===== src/rtl/hazard_ctrl_unit.sv =====
// Load-use hazard and pipeline-control unit: multi-cycle load-use stall FSM,
// memory-busy freeze, branch-flush arbitration and a saturating stall counter.
module hazard_ctrl_unit #(
  parameter int REG_AW   = 5,
  parameter int LOAD_LAT = 1,
  parameter int CNT_W    = 16,
  parameter int ZERO_REG = 1
) (
  input  logic              Clk,
  input  logic              Rst_n,
  input  logic              MemRead_EX,
  input  logic              RegWrite_EX,
  input  logic [REG_AW-1:0] Rd_EX,
  input  logic [REG_AW-1:0] Rs_ID,
  input  logic [REG_AW-1:0] Rt_ID,
  input  logic              UsesRs_ID,
  input  logic              UsesRt_ID,
  input  logic              Branch_Taken_EX,
  input  logic              Mem_Busy,
  output logic              Stall,
  output logic              Bubble_EX,
  output logic              Flush,
  output logic              Freeze,
  output logic [CNT_W-1:0]  Stall_Cnt
);

  if (LOAD_LAT < 1 || LOAD_LAT > 8) begin : g_badLoadLat
    $error("hazard_ctrl_unit: LOAD_LAT must be in the range 1..8");
  end

  typedef enum logic {
    IDLE,
    LSTALL
  } state_t;

  localparam logic [2:0]       REM_INIT   = 3'(LOAD_LAT - 1);
  localparam bit               MULTI_STAL = (LOAD_LAT > 1);
  localparam logic [CNT_W-1:0] CNT_MAX    = '1;

  state_t            r_state;
  state_t            w_nextState;
  logic [2:0]        r_rem;
  logic [2:0]        w_nextRem;
  logic [CNT_W-1:0]  r_stallCnt;

  logic w_rdExempt;
  logic w_rsMatch;
  logic w_rtMatch;
  logic w_hazard;
  logic w_stall;
  logic w_bubble;
  logic w_flush;
  logic w_freeze;

  assign w_rdExempt = (ZERO_REG != 0) && (Rd_EX == '0);
  assign w_rsMatch  = UsesRs_ID && (Rs_ID == Rd_EX);
  assign w_rtMatch  = UsesRt_ID && (Rt_ID == Rd_EX);
  assign w_hazard   = MemRead_EX && RegWrite_EX && !w_rdExempt && (w_rsMatch || w_rtMatch);

  // Freeze outranks flush, which outranks the load-use stall; freeze holds all state.
  always_comb begin
    w_nextState = r_state;
    w_nextRem   = r_rem;
    w_stall     = 1'b0;
    w_bubble    = 1'b0;
    w_flush     = 1'b0;
    w_freeze    = 1'b0;
    if (!Rst_n) begin
      w_nextState = IDLE;
      w_nextRem   = 3'd0;
    end else if (Mem_Busy) begin
      w_freeze = 1'b1;
    end else if (Branch_Taken_EX) begin
      w_flush     = 1'b1;
      w_bubble    = 1'b1;
      w_nextState = IDLE;
      w_nextRem   = 3'd0;
    end else begin
      case (r_state)
        IDLE: begin
          if (w_hazard) begin
            w_stall  = 1'b1;
            w_bubble = 1'b1;
            if (MULTI_STAL) begin
              w_nextState = LSTALL;
              w_nextRem   = REM_INIT;
            end
          end
        end
        LSTALL: begin
          w_stall   = 1'b1;
          w_bubble  = 1'b1;
          w_nextRem = r_rem - 3'd1;
          if (r_rem <= 3'd1) begin
            w_nextState = IDLE;
            w_nextRem   = 3'd0;
          end
        end
        default: begin
          w_nextState = IDLE;
          w_nextRem   = 3'd0;
        end
      endcase
    end
  end

  always_ff @(posedge Clk) begin
    if (!Rst_n) begin
      r_state <= IDLE;
      r_rem   <= 3'd0;
    end else begin
      r_state <= w_nextState;
      r_rem   <= w_nextRem;
    end
  end

  always_ff @(posedge Clk) begin
    if (!Rst_n) begin
      r_stallCnt <= '0;
    end else if (w_stall && (r_stallCnt != CNT_MAX)) begin
      r_stallCnt <= r_stallCnt + 1'b1;
    end
  end

  assign Stall     = w_stall;
  assign Bubble_EX = w_bubble;
  assign Flush     = w_flush;
  assign Freeze    = w_freeze;
  assign Stall_Cnt = r_stallCnt;

endmodule


===== config.mk =====
export PLATFORM = asap7
export DESIGN_NAME = hazard_ctrl_unit
export DESIGN_NICKNAME = d
export VERILOG_FILES = /design/src/rtl/hazard_ctrl_unit.sv
export SDC_FILE = /design/constraint.sdc
export NUM_CORES = 1
export LEC_CHECK = 0
export BUFFER_PORTS_ARGS = -buffer_cell BUFx3_ASAP7_75t_R
export CORE_UTILIZATION = 49
export CORNER = TC
export CTS_BUF_LIST = BUFx4_ASAP7_75t_R
export CTS_CLUSTER_DIAMETER = 40
export DETAILED_ROUTE_END_ITERATION = 12
export GPL_ROUTABILITY_DRIVEN = 1
export GPL_TIMING_DRIVEN = 1
export HOLD_SLACK_MARGIN = 8.0
export PLACE_DENSITY = 0.8
export SKIP_CTS_REPAIR_TIMING = 1
export SLEW_MARGIN = 5
export SYNTH_ARGS = -nofsm -noshare
export SYNTH_HDL_FRONTEND = slang
export SYNTH_SLANG_ARGS = --single-unit
export TNS_END_PERCENT = 100

===== constraint.sdc =====
# times in ps, capacitances in fF
create_clock -name Clk -period 310 [get_ports Clk]
set_input_delay 31 -clock Clk [delete_from_list [all_inputs] [get_ports Clk]]
set_output_delay 31 -clock Clk [all_outputs]
set_load 0.5 [all_outputs]

==> summary.txt, run 1 <==
Status
  – Run status: complete, no violations

Global route
  – Tot GR Track Use: 7.87%
  – First-pass GRT wire length: 694 microns
  – Gr ovfl total: 0
  – Vias in the first global route: 1580
  – Largest net degree at the start of global routing: 23

Final layout
  – Final net count: 237
  – Most frequent cells in the layout: BUFx3, INVx1, DFFHQNx1
  – Commonest non-fill, non-tap cell in the layout: BUFx3
  – Post-route core utilization: 66.2%
  – # diodes: 0
  – Area Overhead vs Synth: 31.1%
  – Share of layout cells above drive strength 1: 48.1%

CTS
  – Max Buffers Root-to-Sink: 2
  – Clk pin slew, worst setup/hold paths: 22 ps
  – H-tree levels: 1
  – Root Driver: BUFx4
  – Sink Count: 20
  – Worst skew pair latency: 52 ps
  – CTS tree: done
  – Number of CTS-inserted buffers: 3

Power
  – Max rail drop VDD: 2.23 mV
  – Lkg Pwr: 0.0261 uW
  – Overall power: 138 uW
  – Pwr per Cell Area: 5370 nW/um^2

Synth
  – Syn avg cell area: 0.124 sq um
  – Async set or reset register ratio after synthesis: 0%
  – Number of synthesized register bits: 20
  – Synthesized area: 19.7 sq um
  – Distinct cell type count after synthesis: 30
  – Main area contributors after synthesis: DFFHQNx1, AO31x2, INVx1, XNOR2x2, OR3x1
  – Post-synthesis net count: 181
  – Area share of the largest cell type after synthesis: 29.7%
  – Post-synth top area cell: DFFHQNx1
  – Post-synthesis cell count: 158
  – Predominant post-synthesis flop cell: DFFHQNx1
  – Seq/Total Area, Yosys: 29.7%
  – Yosys warns: 1

Setup path
  – CP Capture Type: register
  – Crit path DAT: 352 ps
  – Kind of critical path: reg2reg
  – CP Max Fanout: 14
  – Critical Path RT: 360 ps
  – Critical Path Start Type: register

Min path
  – Hold Crit Class: in2reg

Die
  – I/O Pins: 43
  – Cell row count: 23
  – Horiz. Die Dim: 8.33 microns
  – Initial Util: 50.5%
  – Die Height: 8.33 microns
  – Core area: 38.9 sq um
  – Full die area: 69.4 sq um

STA
  – Minimum clock period: 302 ps
  – Max-slew headroom: 84.2%
  – Period utilization: 97.3%
  – Final Max Slew Viols: 0
  – Setup TNS: 0 ps
  – Final setup vio count: 0
  – RSZ-0062 raised after global routing: no
  – Measured slew at the worst slew-check pin: 50.6 ps
  – Fmax: 3320 MHz
  – Fin. Hold Viols: 0
  – Final Skew: 2.05 ps

Routing
  – DRT Pass-1 Iters: 2
  – Routed length per instance: 1.63 microns
  – Final ANT Viol Nets: 0
  – Vias/cell: 6.27
  – Routed wire length: 421 microns
  – 1st-iter DRT viols: 15
  – DR vias: 1617
  – # DRC: 0

Placed design
  – I/O Buffers: 42
  – RD Place Congestion: 0.521
  – DP HPWL: 348 microns

Job
  – Max-cap viol count: 0
layer usage:
metal	wire length (microns)	share of wire (%)	track usage, %	vias to the layer above
M1	-	-	-	655
M2	137	33	14.8	849
M3	220	52	17.0	94
M4	43	10	3.27	19
M5	19	4.5	3.24	0
M6	0	0	0	0
M7	0	0	0	-
path summary, 6_finish.rpt:
| path | slack, ps | endpoint | cells past startpoint | from |
|---|---|---|---|---|
| worst min-delay path | 13 | r_rem[1] | 3 | Mem_Busy |
| worst max register to register | 8 | Stall_Cnt[11] | 6 | Stall_Cnt[10] |
| worst min register to register | 69 | Stall_Cnt[6] | 2 | Stall_Cnt[6] |
| worst max-delay path | 8 | Stall_Cnt[11] | 6 | Stall_Cnt[10] |
cell type report:
type	instances	area [sq um]
Clock buffer	3	0.306
Fill cell	203	13.1
Inverter	30	1.33
Multi-Input combinational cell	102	11.9
Sequential cell	20	5.83
Tap cell	46	1.34
Timing Repair Buffer	57	5.04
sequential cells by signal (all words and copies together), names as in the netlist:
name	count
Stall_Cnt	16
r_state	1
r_rem	3
synth_stat cells, types with 3 or more instances:
library cell,instances
NOR2x1,11
OR4x2,3
AND3x1,8
OR3x1,12
AND2x2,6
OR4x1,3
OA21x2,4
DFFHQNx1,20
AND5x1,3
AO31x2,9
OA211x2,5
BUFx2,4
AOI21x1,5
AO21x1,9
AND4x1,3
INVx1,29
XNOR2x2,7
report_power, final:
| part | internal, uW | total [uW] | switching (uW) |
|---|---|---|---|
| Combinational | 12.7 | 21.0 | 8.31 |
| Sequential | 75.9 | 75.9 | 0.00510 |
| Clock | 17.7 | 41.4 | 23.7 |
per-stage QoR:
stage               worst slack, ps  std cells  hold slack [ps]  area (sq um)
floorplan                     -13.1        158             46.7          19.7
global placement               5.04        255             67.9          25.4
detailed placement           -0.562        255             68.6          25.4
CTS                            3.74        258             11.4          25.7
global route                 0.0857        258             12.1          25.8
finish                         8.45        258             12.8          25.8
cells by family (layout without fill, tap and decap cells):
group                     after synthesis  in the layout  synth area share, %
xor gates and xnor gates                7              7                 5.71
and+or+nand+nor                        60             60                 29.7
DFF                                    20             20                 29.7
buffers and inverters                  36             90                 10.0
AOI/OAI and AO/OA                      35             35                 24.9
worst max-delay path, cell delays in order (launching register included):
cell and delay [ps]:
DFFHQNx1 56, OR4x1 51, OR4x2 50, OR3x2 45
OR2x6 40, AO31x2 23, OA211x2 33
(Power assumes the default switching activity.)
==> run 2, diff against run 1 <==
--- a/config.mk
+++ b/config.mk
@@ -5,8 +5,9 @@
 export SDC_FILE = /design/constraint.sdc
 export NUM_CORES = 1
 export LEC_CHECK = 0
+export ABC_AREA = 1
 export BUFFER_PORTS_ARGS = -buffer_cell BUFx3_ASAP7_75t_R
-export CORE_UTILIZATION = 49
+export CORE_UTILIZATION = 50
 export CORNER = TC
 export CTS_BUF_LIST = BUFx4_ASAP7_75t_R
 export CTS_CLUSTER_DIAMETER = 40
@@ -15,6 +16,7 @@
 export GPL_TIMING_DRIVEN = 1
 export HOLD_SLACK_MARGIN = 8.0
 export PLACE_DENSITY = 0.8
+export RECOVER_POWER = 100
 export SKIP_CTS_REPAIR_TIMING = 1
 export SLEW_MARGIN = 5
 export SYNTH_ARGS = -nofsm -noshare
==> summary.txt, run 2 <==
Die
  – Horiz. Die Dim: 8.70 microns
  – Cell row count: 24
  – Core area: 43.0 sq um
  – I/O Pins: 43
  – Die Height: 8.70 microns
  – Initial Util: 52.1%
  – Full die area: 75.7 sq um

Setup path
  – CP Cell Sequence: NOR3x2 -> NAND3x2 -> NOR3x2 -> AND3x1 -> NOR2x2 -> BUFx2 -> NAND2x1 -> AOI21x1
  – CP most frequent cell: NOR3x2
  – Buffers plus inverters on the worst setup path: 1
  – Critical Path Start: Stall_Cnt[1]
  – CP delay by family, top: simple AND/OR/NAND/NOR gates
  – Worst path depth: 8
  – CP Max Fanout: 8
  – Critical Path RT: 349 ps
  – FF-to-FF Start: Stall_Cnt[1]
  – Critical Path Start Type: register
  – Reg2Reg Depth: 8
  – Flop2flop setup slack: 23 ps
  – Critical-path top delay cell: DFFHQNx1
  – CP Capture Type: register
  – Crit path DAT: 327 ps
  – Largest stage delay, worst path: 76 ps
  – RR Endpoint: Stall_Cnt[14]
  – Setup crit end: Stall_Cnt[14]
  – Kind of critical path: reg2reg

Synth
  – Simple-Gate Fraction of Synth Area: 30.5%
  – Post-synthesis cell count: 188
  – XOR/XNOR Fraction of Synth Area: 12.9%
  – Predominant post-synthesis flop cell: DFFHQNx1
  – Main area contributors after synthesis: DFFHQNx1, NAND2x1, AOI21x1, NOR2x1, XOR2x2
  – Number of synthesized register bits: 20
  – Synth top cells by count: INVx1, NAND2x1, NOR2x1
  – Seq/Total Area, Yosys: 26.0%
  – Count leader, synth: INVx1
  – Syn avg cell area: 0.119 sq um
  – Complex-gate fraction of the synthesized area: 21.3%
  – Largest family of logic cells by synthesized area: simple AND/OR/NAND/NOR gates
  – Distinct cell type count after synthesis: 26
  – Async set or reset register ratio after synthesis: 0%
  – Post-synthesis net count: 211
  – Adder-cell share of the synthesized area: 0%
  – Post-synth top area cell: DFFHQNx1
  – Synthesized area: 22.4 sq um
  – Area share of the largest cell type after synthesis: 26.0%
  – Yosys warns: 1

Routing
  – Routed wire length: 384 microns
  – # DRC: 0
  – 1st-iter DRT viols: 7
  – Routed length per instance: 1.33 microns
  – Vias/cell: 5.51
  – DRT Pass-1 Iters: 2
  – DR vias: 1588
  – Final ANT Viol Nets: 0

Status
  – Run status: complete, no violations

Global route
  – Largest net degree at the start of global routing: 17
  – Tot GR Track Use: 6.52%
  – Gr ovfl total: 0
  – Vias in the first global route: 1582
  – First-pass GRT wire length: 659 microns

Min path
  – Hold Crit Class: in2reg

STA
  – Final Max Slew Viols: 0
  – Setup TNS: 0 ps
  – Final Skew: 2.69 ps
  – Max-slew headroom: 62.3%
  – Minimum clock period: 287 ps
  – Period utilization: 92.7%
  – RSZ-0062 raised after global routing: no
  – Fmax: 3480 MHz
  – Fin. Hold Viols: 0
  – Measured slew at the worst slew-check pin: 121 ps
  – Final setup vio count: 0

Placed design
  – I/O Buffers: 42
  – RD Place Congestion: 0.503
  – DP HPWL: 304 microns
  – Area after DPL: 27.3 sq um

CTS
  – Max Buffers Root-to-Sink: 2
  – Clk pin slew, worst setup/hold paths: 24 ps
  – Number of CTS-inserted buffers: 3
  – Root Driver: BUFx4
  – Worst skew pair latency: 53 ps
  – H-tree levels: 1
  – CTS tree: done
  – Sink Count: 20

Job
  – Max-cap viol count: 0

Final layout
  – Layout filler cell count: 251
  – Reg area: 5.83 sq um
  – Most frequent cells in the layout: INVx1, BUFx3, NAND2x1
  – Multi-input gate area in the final layout: 14.5 sq um
  – Commonest non-fill, non-tap cell in the layout: INVx1
  – Final net count: 264
  – # diodes: 0
  – Finished Cell Area: 28.2 sq um
  – Area Overhead vs Synth: 25.6%
  – Share of layout cells above drive strength 1: 36.3%
  – Largest register FFs: 16

Power
  – Pwr per Cell Area: 5190 nW/um^2
  – Lkg Pwr: 0.0260 uW
  – Max rail drop VDD: 1.92 mV
  – Overall power: 146 uW
-- run 2: how the worst min path moves through the flow --
stage	start	to	slack (ps)	cells after the start
after global routing	Mem_Busy	r_state	10	2
after global placement	Rst_n	r_rem[2]	57	2
after detailed placement	Rst_n	r_rem[2]	58	2
after floorplan	Branch_Taken_EX	r_rem[2]	45	2
after CTS	Rst_n	r_rem[2]	-3	2
final	Mem_Busy	r_state	10	2
-- run 2: area by class of cell --
cell class              count  area share (%)
clock inverters             1           0.259
well taps                  48            4.97
inverters                  34            5.38
flip-flops and latches     20            20.7
clock buffers               3            1.09
repair buffers             54            16.0
multi-input cells         128            51.6
-- run 2: report_power, final --
part	total (uW)	switching, uW	internal [uW]	leakage (uW)
registers	76.7	0.228	76.4	0.00438
logic	24.8	12.0	12.8	0.0212
clock network	44.8	25.9	19.0	0.000435
-- run 2: through the flow --
stage	hold WS, ps	setup WS (ps)	utilization [%]	instances
2_1_floorplan	45.3	13.6	-	188
3_3_place_gp	57.5	20.3	63.5	276
3_5_place_dp	57.9	14.7	63.5	276
4_1_cts	-2.52	17.2	64.4	280
5_1_grt	9.86	9.22	65.5	288
6_report	10.2	22.6	65.5	288
-- run 2: kinds of logic (layout without fill, tap and decap cells) --
family | after synthesis | count (layout)
xor gates and xnor gates | 18 | 18
buffers and inverters | 40 | 92
DFF | 20 | 20
and+or+nand+nor | 68 | 68
AOI/OAI and AO/OA | 42 | 42
-- run 2: layer usage --
metal  vias to the layer above  GRT usage (%)  routed length (microns)
M1                         680              -                        -
M2                         820           14.8                      150
M3                          69           12.1                      186
M4                          19           3.40                       37
M5                           0           1.53                       11
M6                           0              0                        0
M7                           -              0                        0
==> run 3, diff against run 2 <==
--- a/config.mk
+++ b/config.mk
@@ -5,9 +5,8 @@
 export SDC_FILE = /design/constraint.sdc
 export NUM_CORES = 1
 export LEC_CHECK = 0
-export ABC_AREA = 1
 export BUFFER_PORTS_ARGS = -buffer_cell BUFx3_ASAP7_75t_R
-export CORE_UTILIZATION = 50
+export CORE_UTILIZATION = 49
 export CORNER = TC
 export CTS_BUF_LIST = BUFx4_ASAP7_75t_R
 export CTS_CLUSTER_DIAMETER = 40
@@ -22,4 +21,3 @@
 export SYNTH_ARGS = -nofsm -noshare
 export SYNTH_HDL_FRONTEND = slang
 export SYNTH_SLANG_ARGS = --single-unit
-export TNS_END_PERCENT = 100
==> summary.txt, run 3 (synthesized netlist as in run 1, its figures left out) <==
Global route
  – Tot GR Track Use: 7.87%
  – First-pass GRT wire length: 694 microns
  – Vias in the first global route: 1580
  – Gr ovfl total: 0
  – Largest net degree at the start of global routing: 23

STA
  – Minimum clock period: 301 ps
  – Final Skew: 2.18 ps
  – Max-slew headroom: 71.0%
  – Final Max Slew Viols: 0
  – RSZ-0062 raised after global routing: no
  – Fin. Hold Viols: 0
  – Period utilization: 97.2%
  – Fmax: 3320 MHz
  – Measured slew at the worst slew-check pin: 92.7 ps
  – Final setup vio count: 0

Power
  – Pwr per Cell Area: 5410 nW/um^2
  – Lkg Pwr: 0.0248 uW
  – Max rail drop VDD: 2.18 mV

Routing
  – DR vias: 1612
  – Routed length per instance: 1.63 microns
  – Vias/cell: 6.25
  – Final ANT Viol Nets: 0
  – Routed wire length: 420 microns
  – DRT Pass-1 Iters: 2
  – 1st-iter DRT viols: 18
  – # DRC: 0

Placed design
  – RD Place Congestion: 0.521
  – DP HPWL: 348 microns
  – Area after DPL: 25.4 sq um
  – Placed instance count: 255
  – I/O Buffers: 42

Setup path
  – Kind of critical path: reg2reg
  – Critical-path top delay cell: DFFHQNx1
  – CP Cell Sequence: OR4x1 -> OR4x2 -> OR3x2 -> OR2x6 -> AO31x2 -> OA211x2
  – Flop2flop setup slack: 9 ps
  – Critical Path RT: 360 ps
  – Largest stage delay, worst path: 55 ps
  – RR Endpoint: Stall_Cnt[11]
  – Crit path DAT: 352 ps
  – CP Capture Type: register
  – FF-to-FF Start: Stall_Cnt[11]
  – Critical Path Start Type: register
  – Reg2Reg Depth: 6
  – CP Max Fanout: 14

Die
  – I/O Pins: 43
  – Die Height: 8.33 microns
  – Horiz. Die Dim: 8.33 microns
  – Full die area: 69.4 sq um
  – Initial Util: 50.5%
  – Core area: 38.9 sq um
  – Cell row count: 23

Final layout
  – Non-filler cells, final: 258
  – Area Overhead vs Synth: 29.7%
  – Multi-input gate area in the final layout: 11.9 sq um
  – # diodes: 0
  – Final net count: 237
  – Most frequent cells in the layout: BUFx3, INVx1, DFFHQNx1
  – Commonest non-fill, non-tap cell in the layout: BUFx3
  – Share of layout cells above drive strength 1: 47.6%
  – Finished Cell Area: 25.5 sq um
  – Reg area: 5.83 sq um
  – Largest register FFs: 16
  – Layout filler cell count: 209

CTS
  – Root Driver: BUFx4
  – Worst skew pair latency: 52 ps
  – Max Buffers Root-to-Sink: 2
  – CTS tree: done
  – Number of CTS-inserted buffers: 3
  – Sink Count: 20
  – H-tree levels: 1
  – Clk pin slew, worst setup/hold paths: 22 ps

Min path
  – Hold EP: r_rem[1]
  – Hold Crit Class: in2reg
  – WHS Path Cells: 3
  – Hold Startpoint: Mem_Busy

Job
  – Max-cap viol count: 0

Status
  – Run status: complete, no violations
## run 3: how the worst max path moves through the flow
| stage | startpoint | to | slack [ps] | depth (start not counted) |
|---|---|---|---|---|
| 3_5_place_dp | Stall_Cnt[10] | Stall_Cnt[10] | -0.6 | 6 |
| 2_1_floorplan | Stall_Cnt[8] | Stall_Cnt[10] | -13 | 7 |
| 5_1_grt | Stall_Cnt[11] | Stall_Cnt[11] | 0.3 | 6 |
| 6_report | Stall_Cnt[11] | Stall_Cnt[11] | 9 | 6 |
| 4_1_cts | Stall_Cnt[10] | Stall_Cnt[10] | 4 | 6 |
| 3_3_place_gp | Stall_Cnt[11] | Stall_Cnt[9] | 5 | 6 |
## run 3: layer usage
layer / track usage [%] / vias to the layer above / wire, microns
M7: 0 / - / 0
M6: 0 / 0 / 0
M5: 3.24 / 0 / 18
M4: 3.27 / 19 / 42
M3: 17.0 / 94 / 221
M2: 14.8 / 844 / 138
M1: - / 655 / -
## run 3: per-stage QoR
step | setup WS [ps] | setup TNS [ps] | total power [uW] | hold slack (ps) | utilization, %
after global routing | 0.343 | 0 | 141 | 12.1 | 65.5
after detailed placement | -0.562 | -1.10 | 100 | 68.6 | 65.3
after floorplan | -13.1 | -58.2 | 90.2 | 46.7 | -
after global placement | 5.04 | 0 | 99.8 | 67.9 | 65.3
after CTS | 3.74 | 0 | 138 | 11.4 | 66.1
final | 8.56 | 0 | 138 | 12.9 | 65.5
## run 3: worst max-delay path: cells and delay by family, from the launching register on
family / cells / cell delay, ps
simple gates: 4 / 186
compound gates: 2 / 57
flops: 1 / 55
## run 3: final cells by class
type | instances | share of cell area [%]
clock buffer | 3 | 1.20
inverter | 30 | 5.15
multi-input combinational | 102 | 46.7
sequential | 20 | 22.9
tap | 46 | 5.26
timing repair buffer | 57 | 18.8
## run 3: report_power, final
part	internal (uW)	switching, uW	total [uW]
clock	17.7	23.3	41.0
sequential	75.9	0.00442	75.9
combinational	12.6	8.29	20.9
